[src/rtl/regfile_wb.sv]
// Register file for the writeback stage: 31 writable registers plus a
// hard-wired zero, two read ports with optional write-through bypass,
// a bypass-free debug read port and a counter of committed writes.
module regfile_wb #(
    parameter int RBYPASS = 1,
    parameter int CNT_W   = 32
) (
    input  logic             clk,
    input  logic             clrn,
    input  logic             wwreg,
    input  logic             wm2reg,
    input  logic [4:0]       wtemp,
    input  logic [31:0]      wr,
    input  logic [31:0]      wdo,
    input  logic [4:0]       rna,
    input  logic [4:0]       rnb,
    output logic [31:0]      qa,
    output logic [31:0]      qb,
    output logic [31:0]      wdata,
    input  logic [4:0]       dbg_rn,
    output logic [31:0]      dbg_q,
    output logic [CNT_W-1:0] wb_count
);

    logic [31:0] regs [32];
    logic        commit;

    // Writeback source select and commit qualification. The commit is gated
    // by clrn so the bypass path is also silenced while reset is held.
    always_comb begin
        wdata  = wm2reg ? wdo : wr;
        commit = clrn && wwreg && (wtemp != 5'd0);
    end

    // Storage and commit counter; entry 0 is never written and stays zero.
    always_ff @(posedge clk or negedge clrn) begin
        if (!clrn) begin
            for (int i = 0; i < 32; i++) begin
                regs[i] <= '0;
            end
            wb_count <= '0;
        end else if (commit) begin
            regs[wtemp] <= wdata;
            wb_count    <= wb_count + CNT_W'(1);
        end
    end

    // Read ports: zero register forced, bypass only on A/B, never on debug.
    always_comb begin
        qa    = (rna == 5'd0) ? 32'd0 : regs[rna];
        qb    = (rnb == 5'd0) ? 32'd0 : regs[rnb];
        dbg_q = (dbg_rn == 5'd0) ? 32'd0 : regs[dbg_rn];
        if (RBYPASS != 0 && commit && wtemp == rna) begin
            qa = wdata;
        end
        if (RBYPASS != 0 && commit && wtemp == rnb) begin
            qb = wdata;
        end
    end

endmodule

[config.mk]
export PLATFORM = ihp-sg13g2
export DESIGN_NAME = regfile_wb
export DESIGN_NICKNAME = d
export VERILOG_FILES = /design/src/rtl/regfile_wb.sv
export SDC_FILE = /design/constraint.sdc
export NUM_CORES = 2
export LEC_CHECK = 0
export ABC_AREA = 1
export BUFFER_PORTS_ARGS = -buffer_cell sg13g2_buf_2
export CAP_MARGIN = 25
export CORE_ASPECT_RATIO = 0.8
export CORE_UTILIZATION = 40
export DETAILED_ROUTE_END_ITERATION = 10
export PLACE_DENSITY = 0.64
export SYNTH_ARGS = -nofsm -noshare
export SYNTH_HDL_FRONTEND = slang
export SYNTH_SLANG_ARGS = --single-unit
[constraint.sdc]
create_clock -name clk -period 4.3 [get_ports clk]
set_input_delay 0.645 -clock clk [delete_from_list [all_inputs] [get_ports clk]]
set_output_delay 0.645 -clock clk [all_outputs]
set_load 0.05 [all_outputs]
[ihp-sg13g2_excerpts/config.mk]
# From ihp-sg13g2/config.mk (excerpt)
# A value set with ?= is a default, which the design's own settings replace.
export DONT_USE_CELLS += \
sg13g2_lgcp_1 \
sg13g2_sighold \
sg13g2_slgcp_1 \
sg13g2_dfrbp_2
export CORE_MARGIN ?= 17.5
export PLACE_DENSITY ?= 0.65
export MIN_ROUTING_LAYER    ?= Metal2
export MAX_ROUTING_LAYER    ?= Metal5
[ihp-sg13g2_excerpts/tech.lef]
# From ihp-sg13g2/lef/sg13g2_tech.lef (excerpt)
LAYER Metal2
  TYPE ROUTING ;
  DIRECTION VERTICAL ;
  PITCH 0.48 ;
  WIDTH 0.20 ;
END Metal2
LAYER Metal3
  TYPE ROUTING ;
  DIRECTION HORIZONTAL ;
  PITCH 0.42 ;
  WIDTH 0.20 ;
END Metal3
LAYER Metal4
  TYPE ROUTING ;
  DIRECTION VERTICAL ;
  PITCH 0.48 ;
  WIDTH 0.20 ;
END Metal4
LAYER Metal5
  TYPE ROUTING ;
  DIRECTION HORIZONTAL ;
  PITCH 0.42 ;
  WIDTH 0.20 ;
END Metal5
# From ihp-sg13g2/lef/sg13g2_stdcell.lef (excerpt)
SITE CoreSite
  CLASS CORE ;
  SIZE 0.48 BY 3.78 ;
END CoreSite
[ihp-sg13g2_excerpts/setRC.tcl]
# From ihp-sg13g2/setRC.tcl (excerpt)
# kohm/um and pF/um, for estimates until the routed wires are extracted.
set_layer_rc -layer Metal2 -resistance 2.53519E-03 -capacitance 1.69121E-04
set_layer_rc -layer Metal3 -resistance 1.54329E-03 -capacitance 1.82832E-04
set_layer_rc -layer Metal4 -resistance 6.31424E-04 -capacitance 1.66454E-04
set_layer_rc -layer Metal5 -resistance 6.84051E-04 -capacitance 8.57431E-05
set_wire_rc -signal -resistance 2.07259E-03 -capacitance 1.73072E-04
set_wire_rc -clock -resistance 2.48603E-03 -capacitance 1.44812E-04
[ihp-sg13g2_excerpts/cells.lib]
/* Excerpt of the cell library that the flow read, with its values unchanged. It holds, for a
   selection of cell families, the type with the most total area after synthesis. It also covers
   part of the worst setup path after layout. Delay tables are given for some arcs of that path, cut
   to the rows and columns near its slews and loads. Everything else is left out. */
/* ihp-sg13g2/lib/sg13g2_stdcell_typ_1p20V_25C.lib */
library (sg13g2_stdcell_typ_1p20V_25C) {
  delay_model : table_lookup;
  capacitive_load_unit (1,pf);
  leakage_power_unit : "1pW";
  time_unit : "1ns";
  voltage_unit : "1V";
  input_threshold_pct_fall : 50;
  input_threshold_pct_rise : 50;
  nom_temperature : 25;
  nom_voltage : 1.2;
  output_threshold_pct_fall : 50;
  output_threshold_pct_rise : 50;
  slew_lower_threshold_pct_fall : 20;
  slew_lower_threshold_pct_rise : 20;
  slew_upper_threshold_pct_fall : 80;
  slew_upper_threshold_pct_rise : 80;
  operating_conditions (sg13g2_stdcell_typ_1p20V_25C) {
    process : 1;
    temperature : 25;
    voltage : 1.2;
  }
  lu_table_template (TIMING_DELAY_7x7ds1) {
    variable_1 : input_net_transition;
    variable_2 : total_output_net_capacitance;
  }
  cell (sg13g2_a21oi_1) {
    area : 9.072;
    cell_leakage_power : 114.477;
    pin (Y) {
      direction : "output";
      function : "!((A1*A2)+B1)";
      max_capacitance : 0.3;
    }
    pin (A1) {
      direction : "input";
      capacitance : 0.00301392;
    }
    pin (A2) {
      direction : "input";
      capacitance : 0.00304949;
    }
    pin (B1) {
      direction : "input";
      capacitance : 0.00287829;
    }
  }
  cell (sg13g2_buf_2) {
    area : 9.072;
    pin (X) {
      direction : "output";
      function : "A";
      max_capacitance : 0.6;
      timing () {
        related_pin : "A";
        timing_sense : positive_unate;
        timing_type : combinational;
        cell_fall (TIMING_DELAY_7x7ds1) {
          index_1 ("0.0186, 0.0966, 0.174, 0.3294, 0.6408");
          index_2 ("0.0468, 0.078, 0.1296, 0.216");
          values ( \
            "0.122568, 0.157706, 0.215185, 0.311077", \
            "0.160149, 0.195372, 0.252816, 0.348678", \
            "0.185907, 0.221283, 0.278717, 0.374545", \
            "0.224317, 0.259635, 0.317004, 0.4127", \
            "0.278554, 0.314848, 0.371552, 0.466412" \
          );
        }
      }
    }
    pin (A) {
      direction : "input";
      capacitance : 0.00261926;
    }
  }
  cell (sg13g2_dfrbpq_1) {
    area : 48.9888;
    cell_leakage_power : 510.516;
    pin (Q) {
      direction : "output";
      function : "IQ";
      max_capacitance : 0.3;
    }
    pin (CLK) {
      direction : "input";
      capacitance : 0.00276968;
    }
    pin (D) {
      direction : "input";
      capacitance : 0.00141962;
    }
    pin (RESET_B) {
      direction : "input";
      capacitance : 0.00508666;
    }
    ff (IQ,IQN) {
      clear : "RESET_B'";
      clocked_on : "CLK";
      next_state : "D";
    }
  }
  cell (sg13g2_nand2b_1) {
    area : 9.072;
    pin (Y) {
      direction : "output";
      function : "!(!A_N*B)";
      max_capacitance : 0.3;
      timing () {
        related_pin : "A_N";
        timing_sense : positive_unate;
        timing_type : combinational;
        cell_rise (TIMING_DELAY_7x7ds1) {
          index_1 ("0.3294, 0.6408");
          index_2 ("0.001, 0.0234");
          values ( \
            "0.136113, 0.205001", \
            "0.176159, 0.251246" \
          );
        }
      }
    }
    pin (A_N) {
      direction : "input";
      capacitance : 0.00224218;
    }
    pin (B) {
      direction : "input";
      capacitance : 0.00302537;
    }
  }
  cell (sg13g2_nor2_1) {
    area : 7.2576;
    pin (Y) {
      direction : "output";
      function : "!(A+B)";
      max_capacitance : 0.3;
      timing () {
        related_pin : "A";
        timing_sense : negative_unate;
        timing_type : combinational;
        cell_rise (TIMING_DELAY_7x7ds1) {
          index_1 ("0.0186, 0.0966, 0.174, 0.3294");
          index_2 ("0.0234, 0.039, 0.0648");
          values ( \
            "0.172917, 0.262696, 0.410879", \
            "0.20404, 0.294121, 0.442904", \
            "0.231196, 0.322426, 0.471306", \
            "0.278964, 0.376611, 0.528871" \
          );
        }
      }
    }
    pin (A) {
      direction : "input";
      capacitance : 0.00304068;
    }
    pin (B) {
      direction : "input";
      capacitance : 0.00291906;
    }
  }
  cell (sg13g2_o21ai_1) {
    area : 9.072;
    cell_leakage_power : 126.64;
    pin (Y) {
      direction : "output";
      function : "!((A1+A2)*B1)";
      max_capacitance : 0.3;
      timing () {
        related_pin : "A1";
        timing_sense : negative_unate;
        timing_type : combinational;
        cell_fall (TIMING_DELAY_7x7ds1) {
          index_1 ("0.0186, 0.0966, 0.174");
          index_2 ("0.0234, 0.039, 0.0648");
          values ( \
            "0.141384, 0.206096, 0.312835", \
            "0.176555, 0.241735, 0.348663", \
            "0.206298, 0.274053, 0.382101" \
          );
        }
      }
    }
    pin (A1) {
      direction : "input";
      capacitance : 0.00337155;
    }
    pin (A2) {
      direction : "input";
      capacitance : 0.0033406;
    }
    pin (B1) {
      direction : "input";
      capacitance : 0.00320963;
    }
  }
}
Use of the excerpt's cells after synthesis
Instances and area
  dfrbpq_1: count 1024, area 50164.5 µm²
  o21ai_1: count 2126, area 19287.1 µm²
  a21oi_1: count 1413, area 12818.7 µm²
  nor2_1: count 247, area 1792.6 µm²
  buf_2: count 25, area 226.8 µm²
  nand2b_1: count 23, area 208.7 µm²
  types not in the excerpt (25): count 4583, area 35825.5 µm²
  all cells: count 9441, area 120323.9 µm²

Slew, load and delay along the final worst setup path
With extracted wires. A load is pins plus wire; the timer also models wire resistance, so a delay can differ from the table's value at that load.
Launch
  path kind: input to output
  arrival at the input port: 0.6450 ns
Arc by arc
  buf_2: timing arc A->X, edge in and out fall->fall, input wire delay 0.0002 ns, input slew 0.0003 ns, fanout 6, output load 0.0809 pF, arc delay 0.1485 ns, output arrival 0.7937 ns
  buf_1: timing arc A->X, edge in and out fall->fall, input wire delay 0.0060 ns, input slew 0.1324 ns, fanout 8, output load 0.0472 pF, arc delay 0.2043 ns, output arrival 1.0040 ns
  nor2_1: timing arc A->Y, edge in and out fall->rise, input wire delay 0.0005 ns, input slew 0.1511 ns, fanout 5, output load 0.0541 pF, arc delay 0.4007 ns, output arrival 1.4052 ns
  buf_2: timing arc A->X, edge in and out rise->rise, input wire delay 0.0004 ns, input slew 0.4521 ns, fanout 8, output load 0.0793 pF, arc delay 0.2956 ns, output arrival 1.7013 ns
  buf_1: timing arc A->X, edge in and out rise->rise, input wire delay 0.0038 ns, input slew 0.1692 ns, fanout 7, output load 0.0538 pF, arc delay 0.2535 ns, output arrival 1.9586 ns
  buf_1: timing arc A->X, edge in and out rise->rise, input wire delay 0.0016 ns, input slew 0.2237 ns, fanout 5, output load 0.0525 pF, arc delay 0.2604 ns, output arrival 2.2206 ns
  a221oi_1: timing arc A1->Y, edge in and out rise->fall, input wire delay 0.0030 ns, input slew 0.2188 ns, fanout 1, output load 0.0044 pF, arc delay 0.1415 ns, output arrival 2.3650 ns
  a221oi_1: timing arc B2->Y, edge in and out fall->rise, input wire delay 0.0000 ns, input slew 0.1297 ns, fanout 1, output load 0.0431 pF, arc delay 0.5220 ns, output arrival 2.8871 ns
  nand2b_1: timing arc A_N->Y, edge in and out rise->rise, input wire delay 0.0020 ns, input slew 0.5844 ns, fanout 1, output load 0.0038 pF, arc delay 0.1782 ns, output arrival 3.0674 ns
  o21ai_1: timing arc A1->Y, edge in and out rise->fall, input wire delay 0.0000 ns, input slew 0.0928 ns, fanout 1, output load 0.0396 pF, arc delay 0.2415 ns, output arrival 3.3089 ns
  buf_2: timing arc A->X, edge in and out fall->fall, input wire delay 0.0022 ns, input slew 0.2611 ns, fanout 1, output load 0.0634 pF, arc delay 0.2248 ns, output arrival 3.5359 ns
End of the path
  data arrival time: 3.5384 ns
  data required time: 3.6550 ns
  slack: 0.1166 ns

==> flow_metrics.env <==
export IMPL_p_clk_frac=0.308
export IMPL_route_metal4_wl_mm=62.41
export IMPL_cts_resized=0
export IMPL_hold_buffers=0
export IMPL_rr_startpoint="wb_count[9]"
export IMPL_cts_tree="done"
export IMPL_routed_wl_mm=492.9
export IMPL_p_int_w=0.02228
export IMPL_path_cells="buf_2 > buf_1 > nor2_1 > buf_2 > buf_1 > buf_1 > a221oi_1 > a221oi_1 > nand2b_1 > o21ai_1 > buf_2"
export IMPL_p_leak_nw=10930
export IMPL_synthCells=9441
export IMPL_critPathSlowestCell="a221oi_1"
export IMPL_antenna_found_initial=4
export IMPL_yosysSeqAreaShare=0.4169
export IMPL_switchingPower_w=0.007837
export IMPL_vdd_drop_max_v=0.009362
export IMPL_cp_required_ns=3.65
export IMPL_grt_overflow=0
export IMPL_period_share=0.9729
export IMPL_grt_start_max_net_pins=17
export IMPL_syn_area_sq_um=120300
export IMPL_startpoint_type="primary input"
export IMPL_end_kind="output port"
export IMPL_final_min_clock_period_ns=4.183
export IMPL_rr_endpoint="wb_count[30]"
export IMPL_cts_buffers=177
export IMPL_total_power_w=0.03013
export IMPL_metal3_length_mm=235.8
export IMPL_r2r_setup_slack_ns=2.11
export IMPL_fp_dieH_um=525.6
export IMPL_grt_pass1_wl_mm=667.8
export IMPL_grt_usage=0.1791
export IMPL_nWellTaps=0
export IMPL_fin_ws_ns=0.1166
export IMPL_post_place_ws_ns=0.3252
export IMPL_rows=129
export IMPL_clock_sinks=1024
export IMPL_hold_violations=0
export IMPL_min_from="wb_count[31]"
export IMPL_drc_errors=0
export IMPL_core_sq_um=298900
export IMPL_drv_cap=0
export IMPL_yosysWarnings=1
export IMPL_seqPwrFrac=0.521
export IMPL_cts_max_path_buffers=4
export IMPL_p_sw_frac=0.2601
export IMPL_hpwlAfterDp_mm=390.7
export IMPL_grt_pass1_vias=73207
export IMPL_ant_nets=0
export IMPL_initial_core_util=0.4026
export IMPL_slew_violations=0
export IMPL_worst_clock_skew_ns=0.008977
export IMPL_fin_util=0.4496
export IMPL_die_w_um=648.2
export IMPL_die_area_sq_um=340700
export IMPL_setup_viol=0
export IMPL_nNetsFinal=10433
export IMPL_viasPerCell=7.768
export IMPL_cp_arrival_ns=3.54
export IMPL_cts_root_buf="buf_16"
export IMPL_worstMarginPinSlew_ns=0.8902
export IMPL_place_gp_congestion=0.6330
export IMPL_reg2reg_depth=10
export IMPL_critPathKind="in -> out"
export IMPL_syn_avg_cell_area_sq_um=12.75
export IMPL_synth_fp_nets=9529
export IMPL_dp_cells=10166
export IMPL_drv_fanout=2
export IMPL_status="finished, violations left"
export IMPL_vias=80386
export IMPL_detail_route_wl_per_cell_um=47.63
export IMPL_io_buffers=247
export IMPL_post_cts_setup_buffers=0
export IMPL_slowest_delay_ns=0.52
export IMPL_hold_path_depth=1
export IMPL_area_growth_pct=11.68
export IMPL_fin_setup_tns_ns=0
export IMPL_hold_class="reg -> reg"
export IMPL_failed_checks="max-fanout violations"
export IMPL_dr_pass1_iters=6
export IMPL_cts_htree_levels=5
export IMPL_rsz0062_at_grt="false"
export IMPL_power_frac_comb=0.171
export IMPL_wl_metal2_mm=172.0
export IMPL_pin_count=248
export IMPL_initialDrtViolationCount=9169
export IMPL_max_slew_margin=0.6450
export IMPL_ys_types=31
export IMPL_p_per_area_nw_per_um2=224.2
export IMPL_worstSkewPairLatency_ns=0.45
export IMPL_synth_seq_cells=1024
export IMPL_clk_pin_slew_ns=0.02
export IMPL_fmax_mhz=239.0
export IMPL_critPathMaxFanout=8
export IMPL_drive_above_1_share=0.05579
export IMPL_stdcell_count=10349
export IMPL_hold_end="wb_count[31]"
critical path: cells and delay by family:
family          cells  cell delay, ns
buf+inv             6            1.38
compound gates      3            0.90
simple gates        2            0.58
power by group through the flow:
stage / sequential, W / clock (W) / combinational, W
floorplan: 0.0153 / 0 / 0.00319
global placement: 0.0157 / 0 / 0.00486
detailed placement: 0.0157 / 0 / 0.00494
CTS: 0.0156 / 0.00914 / 0.00496
global route: 0.0158 / 0.00951 / 0.00549
finish: 0.0157 / 0.00927 / 0.00516
sequential cells by signal, indices dropped and copies added (netlist names):
register	flops
regs	992
wb_count	32
placed cells by master, fill, tap and decap left out, types with 19 or more instances in the layout:
master and instances:
o21ai_1 2126, buf_1 1441, nand2_1 1434, a21oi_1 1413, dfrbpq_1 1024, inv_1 941
buf_2 365, nand3_1 316, nor2_1 247, a22oi_1 236, buf_16 177, a21o_1 130
a221oi_1 114, nand4_1 100, nor4_1 57, nor3_1 55, and2_1 39, nand2b_1 23
nand3b_1 19, buf_4 19
through the flow:
stage	hold slack [ns]	cell area, sq um
after CTS	0.2833	134400
after detailed placement	0.2757	126300
after global routing	0.2997	134400
final	0.2782	134400
after global placement	0.2700	126300
after floorplan	0.2679	120300
logic make-up (layout without fill, tap and decap cells):
family,Yosys count,count (layout),synth area share
AOI/OAI and AO/OA,4019,4019,0.3156
xor gates and xnor gates,28,28,0.003378
buffers and inverters,2049,2951,0.1111
DFF,1024,1024,0.4169
other,0,6,0
and+or+nand+nor,2321,2321,0.1531
cells in the mapped netlist:
master    instances  area share
o21ai_1        2126        0.16
nand2_1        1434       0.086
a21oi_1        1413        0.11
buf_1          1072       0.065
dfrbpq_1       1024        0.42
inv_1           941       0.043
nand3_1         316       0.024
nor2_1          247       0.015
a22oi_1         236       0.021
a21o_1          130       0.014
a221oi_1        114       0.014
nand4_1         100      0.0090
nor4_1           57      0.0052
nor3_1           55      0.0041
and2_1           39      0.0029
buf_2            25      0.0019
nand2b_1         23      0.0017
nand3b_1         19      0.0020
nor2b_1          18      0.0014
xnor2_1          17      0.0021
xor2_1           11      0.0013
buf_4             5     0.00060
buf_8             5     0.00098
nor3_2            3     0.00041
or4_1             3     0.00036
nand2_2           2     0.00018
nor2_2            2     0.00018
and3_1            1     0.00011
buf_16            1     0.00038
nor2b_2           1     0.00011
or3_1             1     0.00011
metal layers:
layer,share of wire,GRT usage,vias to the layer above
Metal1,-,-,34643
Metal2,0.35,0.3462,37637
Metal4,0.13,0.03285,1007
Metal5,0.046,0.02328,-
Metal3,0.48,0.3157,7099
worst max path at each step:
stage	from	end	slack (ns)	cells past startpoint
CTS	rnb[0]	qb[26]	0.32	11
global route	rnb[2]	qb[22]	0.23	15
finish	rnb[0]	qb[26]	0.12	11
floorplan	rnb[2]	qb[26]	1.62	10
detailed placement	rnb[0]	qb[26]	0.33	11
global placement	rnb[0]	qb[26]	0.34	11
layout make-up:
type	instances	area [sq um]
fillers	18414	164500
multi-input cells	6368	56800
inverters	941	5122
diodes	6	32.66
clock buffers	177	8029
repair buffers	1833	14230
flip-flops and latches	1024	50160
No activity file was read; power rests on OpenSTA's default activity.
